### config.mk
export PLATFORM = ihp-sg13g2
export DESIGN_NAME = button_manager
export DESIGN_NICKNAME = d
export VERILOG_FILES = /design/src/rtl/button_pkg.sv /design/src/rtl/button_debounce.sv /design/src/rtl/button_manager.sv
export SDC_FILE = /design/constraint.sdc
export NUM_CORES = 1
export LEC_CHECK = 0
export BUFFER_PORTS_ARGS = -buffer_cell sg13g2_buf_2
export CORE_MARGIN = 24
export CORE_UTILIZATION = 50
export CTS_CLUSTER_SIZE = 5
export DETAILED_ROUTE_END_ITERATION = 7
export PLACE_DENSITY_LB_ADDON = 0.3
export RECOVER_POWER = 100
export SLEW_MARGIN = 20
export SYNTH_ARGS = -nofsm -noshare
export SYNTH_HDL_FRONTEND = slang
export SYNTH_HIERARCHICAL = 1
export SYNTH_SLANG_ARGS = --single-unit
### constraint.sdc
create_clock -name HCLK -period 1.7 [get_ports HCLK]
set_clock_uncertainty 0.15 [all_clocks]
set_input_delay 0.34 -clock HCLK [delete_from_list [all_inputs] [get_ports HCLK]]
set_output_delay 0.34 -clock HCLK [all_outputs]
set_load 0.03 [all_outputs]
### src/rtl/button_pkg.sv
// Shared constants for the button input peripheral: register map, flag bit
// positions and the counter-width helper used by the debounce block.
package button_pkg;

  localparam logic [1:0] MODE_ADDR   = 2'd0;
  localparam logic [1:0] TRIP_ADDR   = 2'd1;
  localparam logic [1:0] STATUS_ADDR = 2'd2;

  localparam int PRESS_BIT = 0;
  localparam int LONG_BIT  = 1;

  localparam logic [1:0] HTRANS_IDLE = 2'b00;

  typedef struct packed {
    logic long_hold;
    logic press;
  } btn_flags_t;

  // A counter for a limit of 1 still needs one bit to exist.
  function automatic int cnt_width(input int limit);
    return (limit > 1) ? $clog2(limit) : 1;
  endfunction

endpackage

### src/rtl/button_debounce.sv
// One button channel: two-flop synchroniser, debounce counter and hold counter.
// press_pulse/long_pulse are high in the cycle before the edge that sets the flag.
module button_debounce
  import button_pkg::*;
#(
  parameter int DEBOUNCE_CYCLES   = 164,
  parameter int LONG_PRESS_CYCLES = 32768
) (
  input  logic clk_sys,
  input  logic rst_b,
  input  logic btn_n,
  output logic level,
  output logic press_pulse,
  output logic long_pulse
);

  localparam int DW = cnt_width(DEBOUNCE_CYCLES);
  localparam int HW = cnt_width(LONG_PRESS_CYCLES);
  localparam logic [DW-1:0] DEB_LAST  = DW'(DEBOUNCE_CYCLES - 1);
  localparam logic [HW-1:0] HOLD_LAST = HW'(LONG_PRESS_CYCLES - 1);

  logic          sync1_q, sync1_d;
  logic          sync2_q, sync2_d;
  logic          level_q, level_d;
  logic [DW-1:0] deb_cnt_q, deb_cnt_d;
  logic [HW-1:0] hold_cnt_q, hold_cnt_d;
  logic          pressed_s;
  logic          toggle;

  always_comb begin
    sync1_d   = btn_n;
    sync2_d   = sync1_q;
    pressed_s = ~sync2_q;

    toggle    = 1'b0;
    level_d   = level_q;
    deb_cnt_d = '0;
    if (pressed_s != level_q) begin
      if (deb_cnt_q == DEB_LAST) begin
        toggle  = 1'b1;
        level_d = ~level_q;
      end else begin
        deb_cnt_d = deb_cnt_q + DW'(1);
      end
    end

    // Saturating at the terminal value is what stops the long flag retriggering.
    hold_cnt_d = '0;
    if (level_q) begin
      hold_cnt_d = (hold_cnt_q == HOLD_LAST) ? hold_cnt_q : hold_cnt_q + HW'(1);
    end
  end

  always_ff @(posedge clk_sys or negedge rst_b) begin
    if (!rst_b) begin
      sync1_q    <= 1'b1;
      sync2_q    <= 1'b1;
      level_q    <= 1'b0;
      deb_cnt_q  <= '0;
      hold_cnt_q <= '0;
    end else begin
      sync1_q    <= sync1_d;
      sync2_q    <= sync2_d;
      level_q    <= level_d;
      deb_cnt_q  <= deb_cnt_d;
      hold_cnt_q <= hold_cnt_d;
    end
  end

  assign level       = level_q;
  assign press_pulse = toggle & ~level_q;
  assign long_pulse  = level_q & (hold_cnt_q != HOLD_LAST) & (hold_cnt_d == HOLD_LAST);

endmodule

### src/rtl/button_manager.sv
// AHB-Lite slave exposing debounced Mode/Trip buttons as sticky, clear-on-read
// press and long-press flags plus a live level status register.
module button_manager
  import button_pkg::*;
#(
  parameter int DEBOUNCE_CYCLES   = 164,
  parameter int LONG_PRESS_CYCLES = 32768
) (
  input  logic        HCLK,
  input  logic        HRESETn,
  input  logic [31:0] HADDR,
  input  logic [31:0] HWDATA,
  input  logic        HWRITE,
  input  logic        HREADY,
  input  logic        HSEL,
  input  logic [2:0]  HSIZE,
  input  logic [1:0]  HTRANS,
  output logic [31:0] HRDATA,
  output logic        HREADYOUT,
  input  logic        nMode,
  input  logic        nTrip,
  output logic        ButtonEvent
);

  logic       read_q, read_d;
  logic [1:0] sel_q, sel_d;
  btn_flags_t mode_flags_q, mode_flags_d;
  btn_flags_t trip_flags_q, trip_flags_d;

  logic addr_valid;
  logic clr_mode, clr_trip;
  logic mode_level, mode_press, mode_long;
  logic trip_level, trip_press, trip_long;
  logic unused_ok;

  button_debounce #(
    .DEBOUNCE_CYCLES  (DEBOUNCE_CYCLES),
    .LONG_PRESS_CYCLES(LONG_PRESS_CYCLES)
  ) u_mode (
    .clk_sys    (HCLK),
    .rst_b      (HRESETn),
    .btn_n      (nMode),
    .level      (mode_level),
    .press_pulse(mode_press),
    .long_pulse (mode_long)
  );

  button_debounce #(
    .DEBOUNCE_CYCLES  (DEBOUNCE_CYCLES),
    .LONG_PRESS_CYCLES(LONG_PRESS_CYCLES)
  ) u_trip (
    .clk_sys    (HCLK),
    .rst_b      (HRESETn),
    .btn_n      (nTrip),
    .level      (trip_level),
    .press_pulse(trip_press),
    .long_pulse (trip_long)
  );

  always_comb begin
    addr_valid = HSEL && HREADY && (HTRANS != HTRANS_IDLE);
    read_d     = addr_valid && !HWRITE;
    sel_d      = addr_valid ? HADDR[3:2] : sel_q;

    clr_mode = read_q && HREADY && (sel_q == MODE_ADDR);
    clr_trip = read_q && HREADY && (sel_q == TRIP_ADDR);

    // A set arriving on the clearing edge wins so no press is ever lost.
    mode_flags_d.press     = mode_press | (mode_flags_q.press     & ~clr_mode);
    mode_flags_d.long_hold = mode_long  | (mode_flags_q.long_hold & ~clr_mode);
    trip_flags_d.press     = trip_press | (trip_flags_q.press     & ~clr_trip);
    trip_flags_d.long_hold = trip_long  | (trip_flags_q.long_hold & ~clr_trip);
  end

  always_comb begin
    HRDATA = '0;
    if (read_q) begin
      case (sel_q)
        MODE_ADDR: begin
          HRDATA[PRESS_BIT] = mode_flags_q.press;
          HRDATA[LONG_BIT]  = mode_flags_q.long_hold;
        end
        TRIP_ADDR: begin
          HRDATA[PRESS_BIT] = trip_flags_q.press;
          HRDATA[LONG_BIT]  = trip_flags_q.long_hold;
        end
        STATUS_ADDR: begin
          HRDATA[0] = mode_level;
          HRDATA[1] = trip_level;
        end
        default: HRDATA = '0;
      endcase
    end
  end

  always_ff @(posedge HCLK or negedge HRESETn) begin
    if (!HRESETn) begin
      read_q       <= 1'b0;
      sel_q        <= '0;
      mode_flags_q <= '0;
      trip_flags_q <= '0;
    end else begin
      read_q       <= read_d;
      sel_q        <= sel_d;
      mode_flags_q <= mode_flags_d;
      trip_flags_q <= trip_flags_d;
    end
  end

  assign HREADYOUT   = 1'b1;
  assign ButtonEvent = |{mode_flags_q, trip_flags_q};

  // Write data, transfer size and unused address bits carry no meaning here.
  assign unused_ok = ^{HWDATA, HSIZE, HADDR[31:4], HADDR[1:0]};

endmodule
### ihp-sg13g2_excerpts/config.mk
# Some lines of ihp-sg13g2/config.mk
# The design's config.mk overrides what is set with ?=.
export DONT_USE_CELLS += \
sg13g2_lgcp_1 \
sg13g2_sighold \
sg13g2_slgcp_1 \
sg13g2_dfrbp_2
export CORE_MARGIN ?= 17.5
export PLACE_DENSITY ?= 0.65
export MIN_ROUTING_LAYER    ?= Metal2
export MAX_ROUTING_LAYER    ?= Metal5
### ihp-sg13g2_excerpts/tech.lef
# Some lines of ihp-sg13g2/lef/sg13g2_tech.lef
LAYER Metal1
  TYPE ROUTING ;
  DIRECTION HORIZONTAL ;
  PITCH 0.42 ;
  WIDTH 0.16 ;
END Metal1
LAYER Metal2
  TYPE ROUTING ;
  DIRECTION VERTICAL ;
  PITCH 0.48 ;
  WIDTH 0.20 ;
END Metal2
LAYER Metal3
  TYPE ROUTING ;
  DIRECTION HORIZONTAL ;
  PITCH 0.42 ;
  WIDTH 0.20 ;
END Metal3
LAYER Metal4
  TYPE ROUTING ;
  DIRECTION VERTICAL ;
  PITCH 0.48 ;
  WIDTH 0.20 ;
END Metal4
LAYER Metal5
  TYPE ROUTING ;
  DIRECTION HORIZONTAL ;
  PITCH 0.42 ;
  WIDTH 0.20 ;
END Metal5
# Some lines of ihp-sg13g2/lef/sg13g2_stdcell.lef
SITE CoreSite
  CLASS CORE ;
  SIZE 0.48 BY 3.78 ;
END CoreSite
### ihp-sg13g2_excerpts/setRC.tcl
# Some lines of ihp-sg13g2/setRC.tcl
# Resistance in kohm and capacitance in pF, per um of wire. Final timing uses extracted values instead.
set_layer_rc -layer Metal2 -resistance 2.53519E-03 -capacitance 1.69121E-04
set_layer_rc -layer Metal3 -resistance 1.54329E-03 -capacitance 1.82832E-04
set_layer_rc -layer Metal4 -resistance 6.31424E-04 -capacitance 1.66454E-04
set_layer_rc -layer Metal5 -resistance 6.84051E-04 -capacitance 8.57431E-05
set_wire_rc -signal -resistance 2.07259E-03 -capacitance 1.73072E-04
set_wire_rc -clock -resistance 2.48603E-03 -capacitance 1.44812E-04
### ihp-sg13g2_excerpts/cells.lib
/* Parts of the Liberty data used for synthesis and timing (excerpt, values as in the source). It
   holds, for a selection of cell families, the type with the most instances after synthesis of run
   1. It also covers part of the worst setup path after synthesis of run 1. Delay tables are given
   for some arcs of that path, cut to the rows and columns near its slews and loads. Where several
   tables fit an arc's edges, the slowest sets its delay; tables that set no delay on this path are
   left out. Everything else is left out. */
/* ihp-sg13g2/lib/sg13g2_stdcell_typ_1p20V_25C.lib */
library (sg13g2_stdcell_typ_1p20V_25C) {
  delay_model : table_lookup;
  capacitive_load_unit (1,pf);
  leakage_power_unit : "1pW";
  time_unit : "1ns";
  voltage_unit : "1V";
  nom_temperature : 25;
  nom_voltage : 1.2;
  operating_conditions (sg13g2_stdcell_typ_1p20V_25C) {
    process : 1;
    temperature : 25;
    voltage : 1.2;
  }
  lu_table_template (TIMING_DELAY_7x7ds1) {
    variable_1 : input_net_transition;
    variable_2 : total_output_net_capacitance;
  }
  cell (sg13g2_a21o_1) {
    area : 12.7008;
    pin (X) {
      direction : "output";
      function : "((A1*A2)+B1)";
      timing () {
        related_pin : "B1";
        timing_sense : positive_unate;
        timing_type : combinational;
        when : "(A1 * !A2)";
        cell_rise (TIMING_DELAY_7x7ds1) {
          index_1 ("0.0186, 0.0966");
          index_2 ("0.001, 0.0234");
          values ( \
            "0.0528939, 0.119182", \
            "0.0869486, 0.154797" \
          );
        }
      }
    }
    pin (A1) {
      direction : "input";
      capacitance : 0.00271758;
      rise_capacitance : 0.00270998;
      fall_capacitance : 0.00272519;
    }
    pin (A2) {
      direction : "input";
      capacitance : 0.00280734;
      rise_capacitance : 0.00285139;
      fall_capacitance : 0.00276328;
    }
    pin (B1) {
      direction : "input";
      capacitance : 0.00263163;
      rise_capacitance : 0.00269596;
      fall_capacitance : 0.00256731;
    }
  }
  cell (sg13g2_a21oi_1) {
    area : 9.072;
    cell_leakage_power : 114.477;
    pin (Y) {
      direction : "output";
      function : "!((A1*A2)+B1)";
    }
    pin (A1) {
      direction : "input";
      capacitance : 0.00301392;
      rise_capacitance : 0.00298592;
      fall_capacitance : 0.00304192;
    }
    pin (A2) {
      direction : "input";
      capacitance : 0.00304949;
      rise_capacitance : 0.00309582;
      fall_capacitance : 0.00300316;
    }
    pin (B1) {
      direction : "input";
      capacitance : 0.00287829;
      rise_capacitance : 0.0029488;
      fall_capacitance : 0.00280779;
    }
  }
  cell (sg13g2_and4_1) {
    area : 14.5152;
    pin (X) {
      direction : "output";
      function : "(A*B*C*D)";
      timing () {
        related_pin : "C";
        timing_sense : positive_unate;
        timing_type : combinational;
        cell_rise (TIMING_DELAY_7x7ds1) {
          index_1 ("0.0186, 0.0966, 0.174");
          index_2 ("0.001, 0.0234");
          values ( \
            "0.135677, 0.218892", \
            "0.163985, 0.247489", \
            "0.185561, 0.270213" \
          );
        }
      }
      timing () {
        related_pin : "D";
        timing_sense : positive_unate;
        timing_type : combinational;
        cell_rise (TIMING_DELAY_7x7ds1) {
          index_1 ("0.0186, 0.0966");
          index_2 ("0.001, 0.0234");
          values ( \
            "0.139669, 0.222515", \
            "0.167619, 0.250848" \
          );
        }
      }
    }
    pin (A) {
      direction : "input";
      capacitance : 0.00236977;
      rise_capacitance : 0.0023564;
      fall_capacitance : 0.00238314;
    }
    pin (B) {
      direction : "input";
      capacitance : 0.00249579;
      rise_capacitance : 0.00253026;
      fall_capacitance : 0.00246131;
    }
    pin (C) {
      direction : "input";
      capacitance : 0.00249119;
      rise_capacitance : 0.00253497;
      fall_capacitance : 0.00244741;
    }
    pin (D) {
      direction : "input";
      capacitance : 0.00249915;
      rise_capacitance : 0.00255237;
      fall_capacitance : 0.00244592;
    }
  }
  cell (sg13g2_buf_1) {
    area : 7.2576;
    cell_leakage_power : 110.317;
    pin (X) {
      direction : "output";
      function : "A";
    }
    pin (A) {
      direction : "input";
      capacitance : 0.00226339;
      rise_capacitance : 0.00229273;
      fall_capacitance : 0.00223405;
    }
  }
  cell (sg13g2_buf_8) {
    area : 23.5872;
    pin (X) {
      direction : "output";
      function : "A";
      timing () {
        related_pin : "A";
        timing_sense : positive_unate;
        timing_type : combinational;
        cell_rise (TIMING_DELAY_7x7ds1) {
          index_1 ("0.0186, 0.0966, 0.174");
          index_2 ("0.001, 0.1872, 0.312");
          values ( \
            "0.0558704, 0.128711, 0.172578", \
            "0.0936785, 0.167695, 0.211413", \
            "0.118276, 0.194256, 0.23788" \
          );
        }
      }
    }
    pin (A) {
      direction : "input";
      capacitance : 0.00856578;
      rise_capacitance : 0.00870885;
      fall_capacitance : 0.00842272;
    }
  }
  cell (sg13g2_dfrbpq_1) {
    area : 48.9888;
    cell_leakage_power : 510.516;
    pin (Q) {
      direction : "output";
      function : "IQ";
      timing () {
        related_pin : "CLK";
        timing_sense : non_unate;
        timing_type : rising_edge;
        cell_rise (TIMING_DELAY_7x7ds1) {
          index_1 ("0.0186, 0.0966");
          index_2 ("0.001, 0.0234");
          values ( \
            "0.156312, 0.221556", \
            "0.193883, 0.259702" \
          );
        }
      }
    }
    pin (CLK) {
      direction : "input";
      capacitance : 0.00276968;
      rise_capacitance : 0.00296935;
      fall_capacitance : 0.00253673;
    }
    pin (D) {
      direction : "input";
      capacitance : 0.00141962;
      rise_capacitance : 0.00140953;
      fall_capacitance : 0.00142972;
    }
    pin (RESET_B) {
      direction : "input";
      capacitance : 0.00508666;
      rise_capacitance : 0.00509659;
      fall_capacitance : 0.00507838;
    }
    ff (IQ,IQN) {
      clear : "RESET_B'";
      clocked_on : "CLK";
      next_state : "D";
    }
  }
  cell (sg13g2_nor2_1) {
    area : 7.2576;
    cell_leakage_power : 82.9235;
    pin (Y) {
      direction : "output";
      function : "!(A+B)";
    }
    pin (A) {
      direction : "input";
      capacitance : 0.00304068;
      rise_capacitance : 0.00301218;
      fall_capacitance : 0.00306918;
    }
    pin (B) {
      direction : "input";
      capacitance : 0.00291906;
      rise_capacitance : 0.00299277;
      fall_capacitance : 0.00284534;
    }
  }
  cell (sg13g2_xor2_1) {
    area : 14.5152;
    cell_leakage_power : 184.817;
    pin (X) {
      direction : "output";
      function : "(A^B)";
      timing () {
        related_pin : "B";
        timing_sense : positive_unate;
        timing_type : combinational;
        when : "!A";
        cell_rise (TIMING_DELAY_7x7ds1) {
          index_1 ("0.0186, 0.0966");
          index_2 ("0.001, 0.0234");
          values ( \
            "0.0748588, 0.203347", \
            "0.106176, 0.236836" \
          );
        }
      }
    }
    pin (A) {
      direction : "input";
      capacitance : 0.00574527;
      rise_capacitance : 0.00581365;
      fall_capacitance : 0.00567688;
    }
    pin (B) {
      direction : "input";
      capacitance : 0.00513561;
      rise_capacitance : 0.00521677;
      fall_capacitance : 0.00505445;
    }
  }
}
* Cells and area after synthesis of run 1, for the excerpt's cell types *
instances and area
  cell                           count  total area (µm²)
  dfrbpq_1                       59     2890.3
  buf_1                          37     268.5
  a21oi_1                        26     235.9
  nor2_1                         26     188.7
  xor2_1                         20     290.3
  and4_1                         12     174.2
  a21o_1                         4      50.8
  buf_8                          2      47.2
  types not in the excerpt (22)  130    1310.0
  total                          316    5455.9

* Worst setup path after synthesis of run 1, arc by arc *
OpenSTA, ideal clock, no wires.

start of the path
  path kind = reg2reg
  clock arrival at the launching flip-flop = 0.0000 ns

arc by arc
  cell      arc     transitions  input slew (ns)  fanout  load capacitance (pF)  cell delay (ns)
  dfrbpq_1  CLK->Q  rise->rise   0.0000           5       0.0177                 0.1958
  and4_1    B->X    rise->rise   0.0812           1       0.0087                 0.1799
  buf_8     A->X    rise->rise   0.0611           6       0.0179                 0.0832
  and4_1    C->X    rise->rise   0.0245           3       0.0108                 0.1741
  xor2_1    B->X    rise->rise   0.0688           1       0.0026                 0.1040
  and4_1    D->X    rise->rise   0.0536           1       0.0027                 0.1585
  a21o_1    B1->X   rise->rise   0.0391           1       0.0014                 0.0631

at the end point
  data arrival time = 0.9586 ns
  data required time = 1.4334 ns
  slack = 0.4749 ns

==> results of run 1 <==
[Yosys cell counts, types with 11 or more instances]
master / instances / area [µm²]
xnor2_1: 16 / 232
nor2_1: 26 / 189
xor2_1: 20 / 290
nand2_1: 16 / 116
nand3_1: 12 / 109
inv_1: 11 / 59.9
nand4_1: 18 / 196
and4_1: 12 / 174
buf_1: 37 / 269
nor2b_1: 11 / 99.8
a21oi_1: 26 / 236
dfrbpq_1: 59 / 2890
[through the flow]
step | instance area (µm²) | cells | hold slack [ps]
after global routing | 6040 | 363 | 24.3
after CTS | 6100 | 363 | 39.5
after floorplan | 5670 | 345 | 33.6
final | 6040 | 363 | 41.9
after global placement | 5630 | 338 | 34.5
after detailed placement | 5630 | 338 | 34.2
[flip-flops by register name, summed over array words and instances (netlist names)]
signal,cells
mode_flags_q,2
read_q,1
sel_q,2
trip_flags_q,2
u_mode/deb_cnt_q,8
u_mode/hold_cnt_q,15
u_mode/level,1
u_mode/sync1_q,1
u_mode/sync2_q,1
u_trip/deb_cnt_q,8
u_trip/hold_cnt_q,15
u_trip/level,1
u_trip/sync1_q,1
u_trip/sync2_q,1
[worst max-delay path: stages, from the launching register on]
cell      delay [ps]
dfrbpq_1         260
and2_1           120
a21oi_1           30
a21oi_1           90
buf_1            170
[cells by family (layout without fill, tap and decap cells)]
kind of cell / count (synthesis) / after routing / share of synthesized area [%]
multiplexers: 2 / 2 / 0.665
XOR/XNOR: 36 / 36 / 9.58
flip-flops: 59 / 59 / 53.0
other: 2 / 31 / 0.266
buffers and inverters: 51 / 69 / 7.02
AND/OR/NAND/NOR: 126 / 126 / 22.4
AO/OA/AOI/OAI: 40 / 40 / 7.12
[where the power goes]
group          internal [mW]  total (mW)  switching, mW
registers               1.90        1.92         0.0145
logic                 0.0291       0.113         0.0836
clock network          0.716        1.11          0.390
[cell type report]
cell class	instances	area (µm²)	area share, %
inverters	12	67.1	1.11
multi-input cells	204	2140	35.4
clock buffers	17	392	6.49
flip-flops and latches	59	2890	47.9
clock inverters	5	27.2	0.451
tie cells	31	225	3.73
repair buffers	35	296	4.90
[worst max path at each step]
stage	start	to	slack [ps]	depth (start not counted)
3_5_place_dp	u_mode/hold_cnt_q[3]$_DFF_PN0_	mode_flags_q[1]$_DFF_PN0_	380	5
2_1_floorplan	u_mode/hold_cnt_q[3]$_DFF_PN0_	mode_flags_q[1]$_DFF_PN0_	470	6
5_1_grt	u_mode/level$_DFFE_PN0P_	HRDATA[0]	120	4
4_1_cts	u_mode/level$_DFFE_PN0P_	HRDATA[0]	220	4
3_3_place_gp	u_mode/hold_cnt_q[3]$_DFF_PN0_	mode_flags_q[1]$_DFF_PN0_	390	5
6_report	u_mode/level$_DFFE_PN0P_	HRDATA[0]	210	4
[repair_timing]
item / in CTS / in global routing
setup buffers: 0 / 0
endpoints found under the hold margin: 3 / 0
hold buffers: 3 / 0
[metal layers]
layer   GRT usage [%]  routed length, µm  vias up
Metal1              -                  -     1168
Metal2           12.4               4140      956
Metal3           8.61               3850       25
Metal4              0                164        0
Metal5              0                  0        -
==> impl_results.md, run 1 <==
* #FFs+latches synth at between 50 and 60
* Well Taps at 0
* Hold_sp: u_mode/sync1_q$_DFF_PN1_
* Die W at around 150 µm
* Row Count at 26
* Hold Path Class: flip-flop to flip-flop
* N_diodes at 0
* RSZ-0062 raised after global routing: no
* Slew headroom at a little under 90%
* Worst R2R Setup Slack at 370 ps
* DR iter-0 viols at 97
* Port bufs at 13
* H-tree levels at 4
* Reg2Reg Capture Point: mode_flags_q[1]$_DFF_PN0_
* Fmax at 671 MHz
* YS warnings at 5
* Final WS setup at approximately 210 ps
* Initial Util at between 50 and 60%
* Number of remaining DRC errors at 0
* Final core utilization at between 50% and 60%
* Grt ovf at 0
* Power density over the cells at around 520 nW/µm²
* Final wirelength at about 8000 µm
* Distinct cells, synth at 30
* Ratio of cells with drive above 1 in the final layout at just under 8%
* Routed vias at 2,149
* DIE AREA at 23,200 µm²
* Crit end category: primary output
* Sequential share of the synthesized area at 53.0%
* Hold EP: u_mode/sync2_q$_DFF_PN1_
* Clock Pin Slew Worst Setup and Hold Paths at around 30 ps
* Die Y-Extent at about 150 µm
* Final hold violation count at 0
* Most frequent cells in the layout: dfrbpq_1, tielo, nor2_1
* Critical path type: flip-flop to primary output
* Worst reg2reg path startpoint: u_mode/hold_cnt_q[3]$_DFF_PN0_
* Reg2Reg Depth at 5
* Slew Viols, Final at 0
* Overall Global Routing Usage at 5.15%
* Post-cts sizing count at 0
* Main synth FF type: dfrbpq_1
* Setup-failing EPs final at 0
* Global-route wire length before repair at around 13,000 µm
* Routed WL per cell at ~22 µm
* VDD IR max at 3.55 mV
* CTS Buf Count at 17
* Tcrit/Tclk final at between 80 and 90%
* Post-Synthesis Cells at approximately 320
* TNS Setup at 0 ps
* Clock sink count at 59
* Commonest non-fill, non-tap cell in the layout: dfrbpq_1
* Status: finished, violations left
* Post-Syn Area at around 5500 µm²
* Avg Inst Size Synth at ~17 µm²
* Crit path max fanout at 6
* Avg Vias per Cell at 5.92
* Startpoint types: flip-flop
* Leak Pwr at approximately 290 nW
* Vias in the first global route at around 2,200
* Final Power at about 3.1 mW
* Max cap viols at 0
* Setup WS pre-CTS at approximately 380 ps
* Largest net degree at the start of global routing at 17
* # fillers at ~540
* Period minus WS final at approximately 1500 ps
* Nets at ~440
* Max-fanout violation count at 1
* Initial antenna violation count at 0
* Post-DP HPWL at just over 6000 µm
* Clock Path Buffers at 2
* Violated checks: fanout limit
* Io pins at between 100 and 150
* Core Region at between 10,000 and 15,000 µm²
* Arr. time, crit path at 1000 ps
* CTS tree: done
* DRT Pass-1 Iters at 4
* Area Growth Syn to Fin at 10.6%
* Worst skew pair latency at 330 ps
* Antenna Nets Post-Route at 0
* Worst-Margin Slew at 265 ps
* Root buf cell: buf_4
* Worst Hold Path Cells at 0
* Crit path required time at around 1200 ps
* GPL Wtd Cong at 0.537
Power figures use the tool's default switching activity.
==> run 2: changes to the inputs <==
ABC_AREA = 1   (was unset)
MAX_ROUTING_LAYER = Metal4   (was unset)
==> run 2 against run 1 <==
  * The run ends with fanout limit, setup timing unresolved
  * Sequential share of layout area shrank 4.5 points
  * Synthesized cell count rose by 8.9%
  * Total power increased by 2.3%
  * Global-route usage increased by 2.2 points
  * First-iteration DRC count is 9.3% lower
  * Sequential power hardly changed
  * Die area is 1.4% lower
  * Worst hold slack worse by 7.9 ps
  * Critical path type is now flip-flop to flip-flop
==> impl_results.md, run 2 <==
* Critical Path Stages at 13 (+9)
* Count leader, synth: dfrbpq_1
* Setup WS pre-CTS at -85.0 ps (-466 ps)
* Period minus WS final at 1820 ps (+328 ps)
* Clock sink count at 59 (unchanged)
* Global-route wire length before repair at 14,000 µm (+4.5%)
* # fillers at 468 (-13%)
* Distinct cells, synth at 25 (-17%)
* Worst path max stage delay at 180 ps (-80 ps)
* Worst-Margin Slew at 228 ps (-36.9 ps)
* Fmax at 550 MHz (-18%)
* Placed inst area at 5920 µm² (+5.2%)
* Commonest non-fill, non-tap cell in the layout: buf_1
* Worst setup path endpoint: mode_flags_q[1]$_DFF_PN0_
* RSZ-0062 raised after global routing: yes
* Critical Path Source: u_mode/hold_cnt_q[2]$_DFF_PN0_
* Arr. time, crit path at 1890 ps (+890 ps)
* Family with the most delay on the worst path: simple AND/OR/NAND/NOR gates
* Power density over the cells at 480 nW/µm² (-7.6%)
* Area Growth Syn to Fin at 25.1%
* Largest registers: u_mode/hold_cnt_q: 15 flops, u_trip/hold_cnt_q: 15 flops
* Max cap viols at 0 (unchanged)
* N_diodes at 0 (unchanged)
* Synth top area cells: dfrbpq_1, nand2_1, a21oi_1, nor2_1, buf_1
* Vias in the first global route at 2,396 (+9.5%)
* Slew Viols, Final at 0 (unchanged)
* Top cells by count, synth: dfrbpq_1, nand2_1, inv_1
* Reg2Reg Depth at 13 (+8)
* Reg2Reg Capture Point: mode_flags_q[1]$_DFF_PN0_
* Final hold violation count at 0 (unchanged)
* Grt ovf at 0 (unchanged)
* Main synth FF type: dfrbpq_1
* Crit end category: flip-flop
* DR iter-0 viols at 88 (-9.3%)
* Startpoint types: flip-flop
* Most common cell type on the critical path: nor3_2
* Routed WL per cell at 19.3 µm (-14%)
* GPL Wtd Cong at 0.657 (+22%)
* Die Y-Extent at 151 µm (-0.72%)
* Most frequent cells in the layout: buf_1, dfrbpq_1, inv_1
* Violated checks: fanout limit, setup timing
* Critical path type: flip-flop to flip-flop
* H-tree levels at 4 (unchanged)
* Sequential share of the synthesized area at 54.1% (+1.1 points)
* Avg Inst Size Synth at 15.5 µm² (-10%)
* Hold Path Class: input pin to flip-flop
* Worst path slowest cell: dfrbpq_2
* Status: finished, violations left
* Worst Hold Path Cells at 3 (+3)
* CP bufs+invs at 2 (+1)
* Final WS setup at -119 ps (-328 ps)
* Post-Syn Area at 5340 µm² (-2.1%)
* Crit path max fanout at 6 (unchanged)
* Number of remaining DRC errors at 0 (unchanged)
* Top cell type's share of synthesized area at 54.1% (+1.1 points)
* Worst reg2reg path startpoint: u_mode/hold_cnt_q[2]$_DFF_PN0_
* CTS Buf Count at 17 (unchanged)
* Avg Vias per Cell at 5.25 (-11%)
* Root buf cell: buf_4
* Routed vias at 2,367 (+10%)
* YS warnings at 5 (unchanged)
* Io pins at 110 (unchanged)
* Row Count at 26 (unchanged)
* Slew headroom at 90.9% (+1.5 points)
* Nets at 514 (+18%)
* VDD IR max at 13.7 mV (+290%)
* CP cell instances: nand3_1, nor3_2, nand4_1, nor3_2, nand4_1, buf_1, nor2_2, nand2_2, buf_8, a21oi_2, nand2_2, nor3_2, nand2b_2
* Worst skew pair latency at 330 ps (about the same)
* Initial antenna violation count at 0 (unchanged)
* Antenna Nets Post-Route at 0 (unchanged)
* Tcrit/Tclk final at 107% (+19 points)
* DRT Pass-1 Iters at 4 (unchanged)
* Dpl cells at 403 (+19%)
* Largest net degree at the start of global routing at 17 (unchanged)
* Well Taps at 0 (unchanged)
* Setup-failing EPs final at 8 (+8)
* CTS tree: done
* Final wirelength at 8710 µm (+6.8%)
* Leak Pwr at 261 nW (-10%)
* Initial Util at 52.7% (-0.63 points)
* Port bufs at 13 (unchanged)
* Core Region at 10,100 µm² (-0.92%)
* Post-Synthesis Cells at 344 (+8.9%)
* Ratio of cells with drive above 1 in the final layout at 19.7% (+12 points)
* Max-fanout violation count at 1 (unchanged)
* Post-synth top area cell: dfrbpq_1
* Die W at 151 µm (-0.72%)
* Post-DP HPWL at 6550 µm (+5.7%)
* Clock Pin Slew Worst Setup and Hold Paths at 30 ps (about the same)
* Overall Global Routing Usage at 7.33% (+2.2 points)
* Worst R2R Setup Slack at -120 ps (-490 ps)
* DIE AREA at 22,900 µm² (-1.4%)
* Clock Path Buffers at 2 (unchanged)
* #FFs+latches synth at 59 (unchanged)
* Cell area after layout at 6680 µm² (+11%)
* Crit path required time at 1770 ps (+560 ps)
* Non-filler instance count after layout at 451 (+24%)
run 2: repair_timing:
item                       4_1_cts  5_1_grt
pin swaps                        2       12
setup endpoints to repair        2       24
hold buffers                     3        0
setup buffers                    2       12
hold endpoints to repair         3        0
resized for setup                2       28
run 2: report_power, final:
group,switching (mW),internal (mW)
logic,0.0821,0.0229
clock network,0.409,0.783
registers,0.0105,1.90
total,0.502,2.70
run 2: worst min-delay path by stage:
| stage | endpoint | slack, ps | start |
|---|---|---|---|
| after global placement | u_trip/sync2_q$_DFF_PN1_ | 40 | u_trip/sync1_q$_DFF_PN1_ |
| final | read_q$_DFF_PN0_ | 30 | HSEL |
| after CTS | read_q$_DFF_PN0_ | 30 | HSEL |
| after detailed placement | u_trip/sync2_q$_DFF_PN1_ | 30 | u_trip/sync1_q$_DFF_PN1_ |
| after global routing | read_q$_DFF_PN0_ | 20 | HSEL |
| after floorplan | u_mode/sync2_q$_DFF_PN1_ | 30 | u_mode/sync1_q$_DFF_PN1_ |
run 2: metrics by stage:
| stage | setup TNS [ps] | util, % | hold slack, ps | total power [mW] |
|---|---|---|---|---|
| 2_1_floorplan | -1490 | - | 33.6 | 2.00 |
| 4_1_cts | -164 | 63.9 | 25.2 | 3.23 |
| 3_3_place_gp | -88.3 | 58.4 | 35.9 | 2.03 |
| 5_1_grt | -2010 | 65.9 | 19.9 | 3.31 |
| 3_5_place_dp | -153 | 58.4 | 34.5 | 2.03 |
| 6_report | -473 | 65.9 | 34.0 | 3.21 |
run 2: cell type report:
type,instances,area (µm²),area share (%)
sequential,59,2900,43.3
tie,31,225,3.37
inverter,38,207,3.10
multi-input combinational,210,2100,31.4
timing repair buffer,81,762,11.4
clock buffer,27,464,6.95
clock inverter,5,27.2,0.407
run 2: cells by family (layout without fill, tap and decap cells):
group	count (synthesis)	in the layout	synth area share [%]
AOI/OAI and AO/OA	48	48	8.36
xor gates and xnor gates	16	16	4.35
buffers and inverters	73	151	9.00
DFF	59	59	54.1
other	2	31	0.272
and+or+nand+nor	146	146	23.9
run 2: worst reg2reg max path, delay by kind of cell, from the launching register on:
kind                   cells  stage delay [ps]
buffers and inverters      2              210
AO/OA/AOI/OAI              1               70
flip-flops                 1              180
AND/OR/NAND/NOR           10             1090
run 2: metal layers:
metal	global-route usage, %	vias up	routed length, µm
Metal5	-	-	0
Metal4	0	0	145
Metal3	8.69	44	3870
Metal2	12.9	1029	4690
Metal1	-	1294	-
==> run 3: changes to the inputs <==
SYNTH_HIERARCHICAL = unset   (was 1)
==> run 3 against run 2 <==
  * The run still ends with fanout limit, setup timing unresolved
  * Synthesized area down 0.75%
  * Total power up 2.6%
  * Via count up 10%
  * Critical path depth up 9
  * Worst hold slack better by 13 ps
  * Sequential share of layout area down 1.0 points
  * Global-route usage up 0.91 points
  * Count of clock-buffer cells in the layout unchanged
  * Setup slack worse by 66 ps
  * Register-to-register slack worse by 70 ps
  * Combinational power up 24%
  * Critical endpoint is now trip_flags_q[1]$_DFF_PN0_
==> impl_results.md, run 3 <==
* Status: finished, violations left
* Violated checks: fanout limit, setup timing
* Compound-gate portion of the synthesized area at 7.05% (-1.3 points)
* Critical Path Source: u_trip.hold_cnt_q[1]$_DFF_PN0_
* Simple-gate share of the synthesized area at 25.2% (+1.3 points)
* Crit path max fanout at 3 (-3)
* Row Count at 26 (unchanged)
* Antenna Nets Post-Route at 0 (unchanged)
* Nets at 535 (+4.1%)
* Main synth FF type: dfrbpq_1
* Post-Syn Area at 5300 µm² (-0.75%)
* Placed inst area at 5760 µm² (-2.7%)
* Sequential share of the synthesized area at 54.5% (+0.41 points)
* Synth top area cells: dfrbpq_1, nor2_1, nand2_1, a21oi_1, buf_1
* Overall Global Routing Usage at 8.24% (+0.91 points)
* Avg Vias per Cell at 5.51 (+5.1%)
* Hold_sp: HADDR[3]
* Clock Path Buffers at 2 (unchanged)
* Worst skew pair latency at 330 ps (about the same)
* Post-Synthesis Cells at 351 (+2.0%)
* Slew Viols, Final at 0 (unchanged)
* Top cell type's share of synthesized area at 54.5% (+0.41 points)
* Clock sink count at 59 (unchanged)
* Number of remaining DRC errors at 0 (unchanged)
* Initial antenna violation count at 0 (unchanged)
* Root buf cell: buf_4
* Cell area after layout at 6850 µm² (+2.5%)
* Leak Pwr at 249 nW (-4.8%)
* Ratio of cells with drive above 1 in the final layout at 18.2% (-1.5 points)
* Die Y-Extent at 151 µm (-0.26%)
* Largest net degree at the start of global routing at 17 (unchanged)
* Max cap viols at 0 (unchanged)
* Crit end category: flip-flop
* Startpoint types: flip-flop
* H-tree levels at 4 (unchanged)
* VDD IR max at 4.58 mV (-67%)
* Io pins at 110 (unchanged)
* Period minus WS final at 1880 ps (+66.4 ps)
* Top cells by count, synth: dfrbpq_1, nor2_1, nand2_1
* Grt ovf at 0 (unchanged)
* Largest registers: u_mode.hold_cnt_q: 15 flops, u_trip.hold_cnt_q: 15 flops
* DR iter-0 viols at 272 (+210%)
* YS warnings at 1 (-4)
* Arr. time, crit path at 1950 ps (+60 ps)
* Die W at 151 µm (-0.26%)
* Most frequent cells in the layout: buf_1, dfrbpq_1, inv_1, nor2_1, nand2_1
* Final core utilization at 67.8% (+2.0 points)
* Reg2Reg Depth at 22 (+9)
* # fillers at 467 (-0.21%)
* DIE AREA at 22,800 µm² (-0.51%)
* Final WS setup at -185 ps (-66.4 ps)
* Multiplexer area fraction after synthesis at 0% (unchanged)
* Routed vias at 2,603 (+10%)
* Critical path type: flip-flop to flip-flop
* Vias in the first global route at 2,537 (+5.9%)
* Post-DP HPWL at 6770 µm (+3.3%)
* DRT Pass-1 Iters at 4 (unchanged)
* Port bufs at 13 (unchanged)
* Avg Inst Size Synth at 15.1 µm² (-2.7%)
* Worst-Margin Slew at 340 ps (+112 ps)
* #FFs+latches synth at 59 (unchanged)
* Power density over the cells at 480 nW/µm² (about the same)
* Largest family of logic cells by synthesized area: simple AND/OR/NAND/NOR gates
* CTS Buf Count at 17 (unchanged)
* Setup-failing EPs final at 8 (unchanged)
* GPL Wtd Cong at 0.663 (+1.0%)
* Fmax at 531 MHz (-3.5%)
* Initial Util at 52.5% (-0.15 points)
* Hold Path Class: input pin to flip-flop
* Crit path required time at 1770 ps (about the same)
* N_diodes at 0 (unchanged)
* Dpl cells at 406 (+0.74%)
* Routed WL per cell at 21.5 µm (+11%)
* Distinct cells, synth at 23 (-8.0%)
* Commonest non-fill, non-tap cell in the layout: buf_1
* Final hold violation count at 0 (unchanged)
* Count leader, synth: dfrbpq_1
* XOR/XNOR share of the synthesized area at 4.38% (+0.033 points)
* Worst reg2reg path startpoint: u_trip.hold_cnt_q[1]$_DFF_PN0_
* Slew headroom at 86.4% (-4.5 points)
* Tcrit/Tclk final at 111% (+3.9 points)
* Well Taps at 0 (unchanged)
* Max-fanout violation count at 1 (unchanged)
* CTS tree: done
* Setup WS pre-CTS at -93.9 ps (-8.89 ps)
* Final wirelength at 10,200 µm (+17%)
* Worst Hold Path Cells at 3 (unchanged)
* Area Growth Syn to Fin at 29.2%
* Clock Pin Slew Worst Setup and Hold Paths at 30 ps (about the same)
* Non-filler instance count after layout at 472 (+4.7%)
* Post-synth top area cell: dfrbpq_1
* Core Region at 10,100 µm² (-0.47%)
* RSZ-0062 raised after global routing: yes
* Global-route wire length before repair at 14,700 µm (+4.7%)
-- run 3: cell types whose count changed after synthesis, sizes merged, moves of 3 or more --
cell	previous run	this run
nor2	39	55
nand2b	14	5
o21ai	16	7
nand3	9	16
or2	0	3
-- run 3: power breakdown --
group / internal (mW) / switching, mW
Sequential: 1.93 / 0.0221
Combinational: 0.0355 / 0.0942
Clock: 0.782 / 0.426
-- run 3: worst paths after layout --
path / to / slack, ps
min in group asynchronous: u_mode.sync1_q$_DFF_PN1_ / 100
min: sel_q[1]$_DFFE_PN0P_ / 50
min reg2reg: u_trip.sync2_q$_DFF_PN1_ / 50
max: trip_flags_q[1]$_DFF_PN0_ / -180
max reg2reg: trip_flags_q[1]$_DFF_PN0_ / -180
max in group asynchronous: u_trip.hold_cnt_q[12]$_DFF_PN0_ / 770
-- run 3: logic make-up after synthesis --
group | after synthesis
and+or+nand+nor | 162
buffers and inverters | 72
DFF | 59
AOI/OAI and AO/OA | 40
xor gates and xnor gates | 16
other | 2
-- run 3: metal layers --
metal,wire (µm),up-vias,global-route usage (%)
Metal1,-,1359,-
Metal2,5400,1168,15.0
Metal3,4350,76,9.38
Metal4,404,0,0.0410
Metal5,0,-,-
-- run 3: layout make-up --
cell class,count,area [µm²],area share [%]
flip-flops and latches,59,2900,42.3
clock inverters,5,27.2,0.397
tie cells,31,225,3.28
inverters,37,203,2.97
clock buffers,27,464,6.78
repair buffers,95,936,13.7
multi-input cells,218,2100,30.6
-- run 3: critical path: stages (launching register included) --
cell and delay, ps:
dfrbpq_2 200, nand2_2 70, buf_1 70, buf_1 60, buf_1 60, buf_1 70, buf_1 80, buf_1 70
buf_1 60, buf_1 70, buf_1 60, buf_1 60, buf_1 60, buf_1 60, buf_1 60, buf_1 60
nand2_1 30, nand2_1 80, nand2_1 80, nand3_1 100, nor2_1 70, nand2_1 60, nand2_1 30
-- run 3: stage by stage --
step / setup TNS [ps] / power [mW] / hold WS (ps)
2_1_floorplan: -131 / 2.06 / 33.6
3_3_place_gp: -55.6 / 2.09 / 38.9
3_5_place_dp: -119 / 2.09 / 41.5
4_1_cts: -106 / 3.30 / 35.3
5_1_grt: -3250 / 3.40 / 25.7
6_report: -830 / 3.29 / 47.4
-- run 3: repair_timing --
item	4_1_cts	5_1_grt
gates resized for setup	6	50
setup endpoints to repair	7	27
hold buffers	3	0
pin swaps	6	17
setup buffers	9	23
hold endpoints to repair	3	0
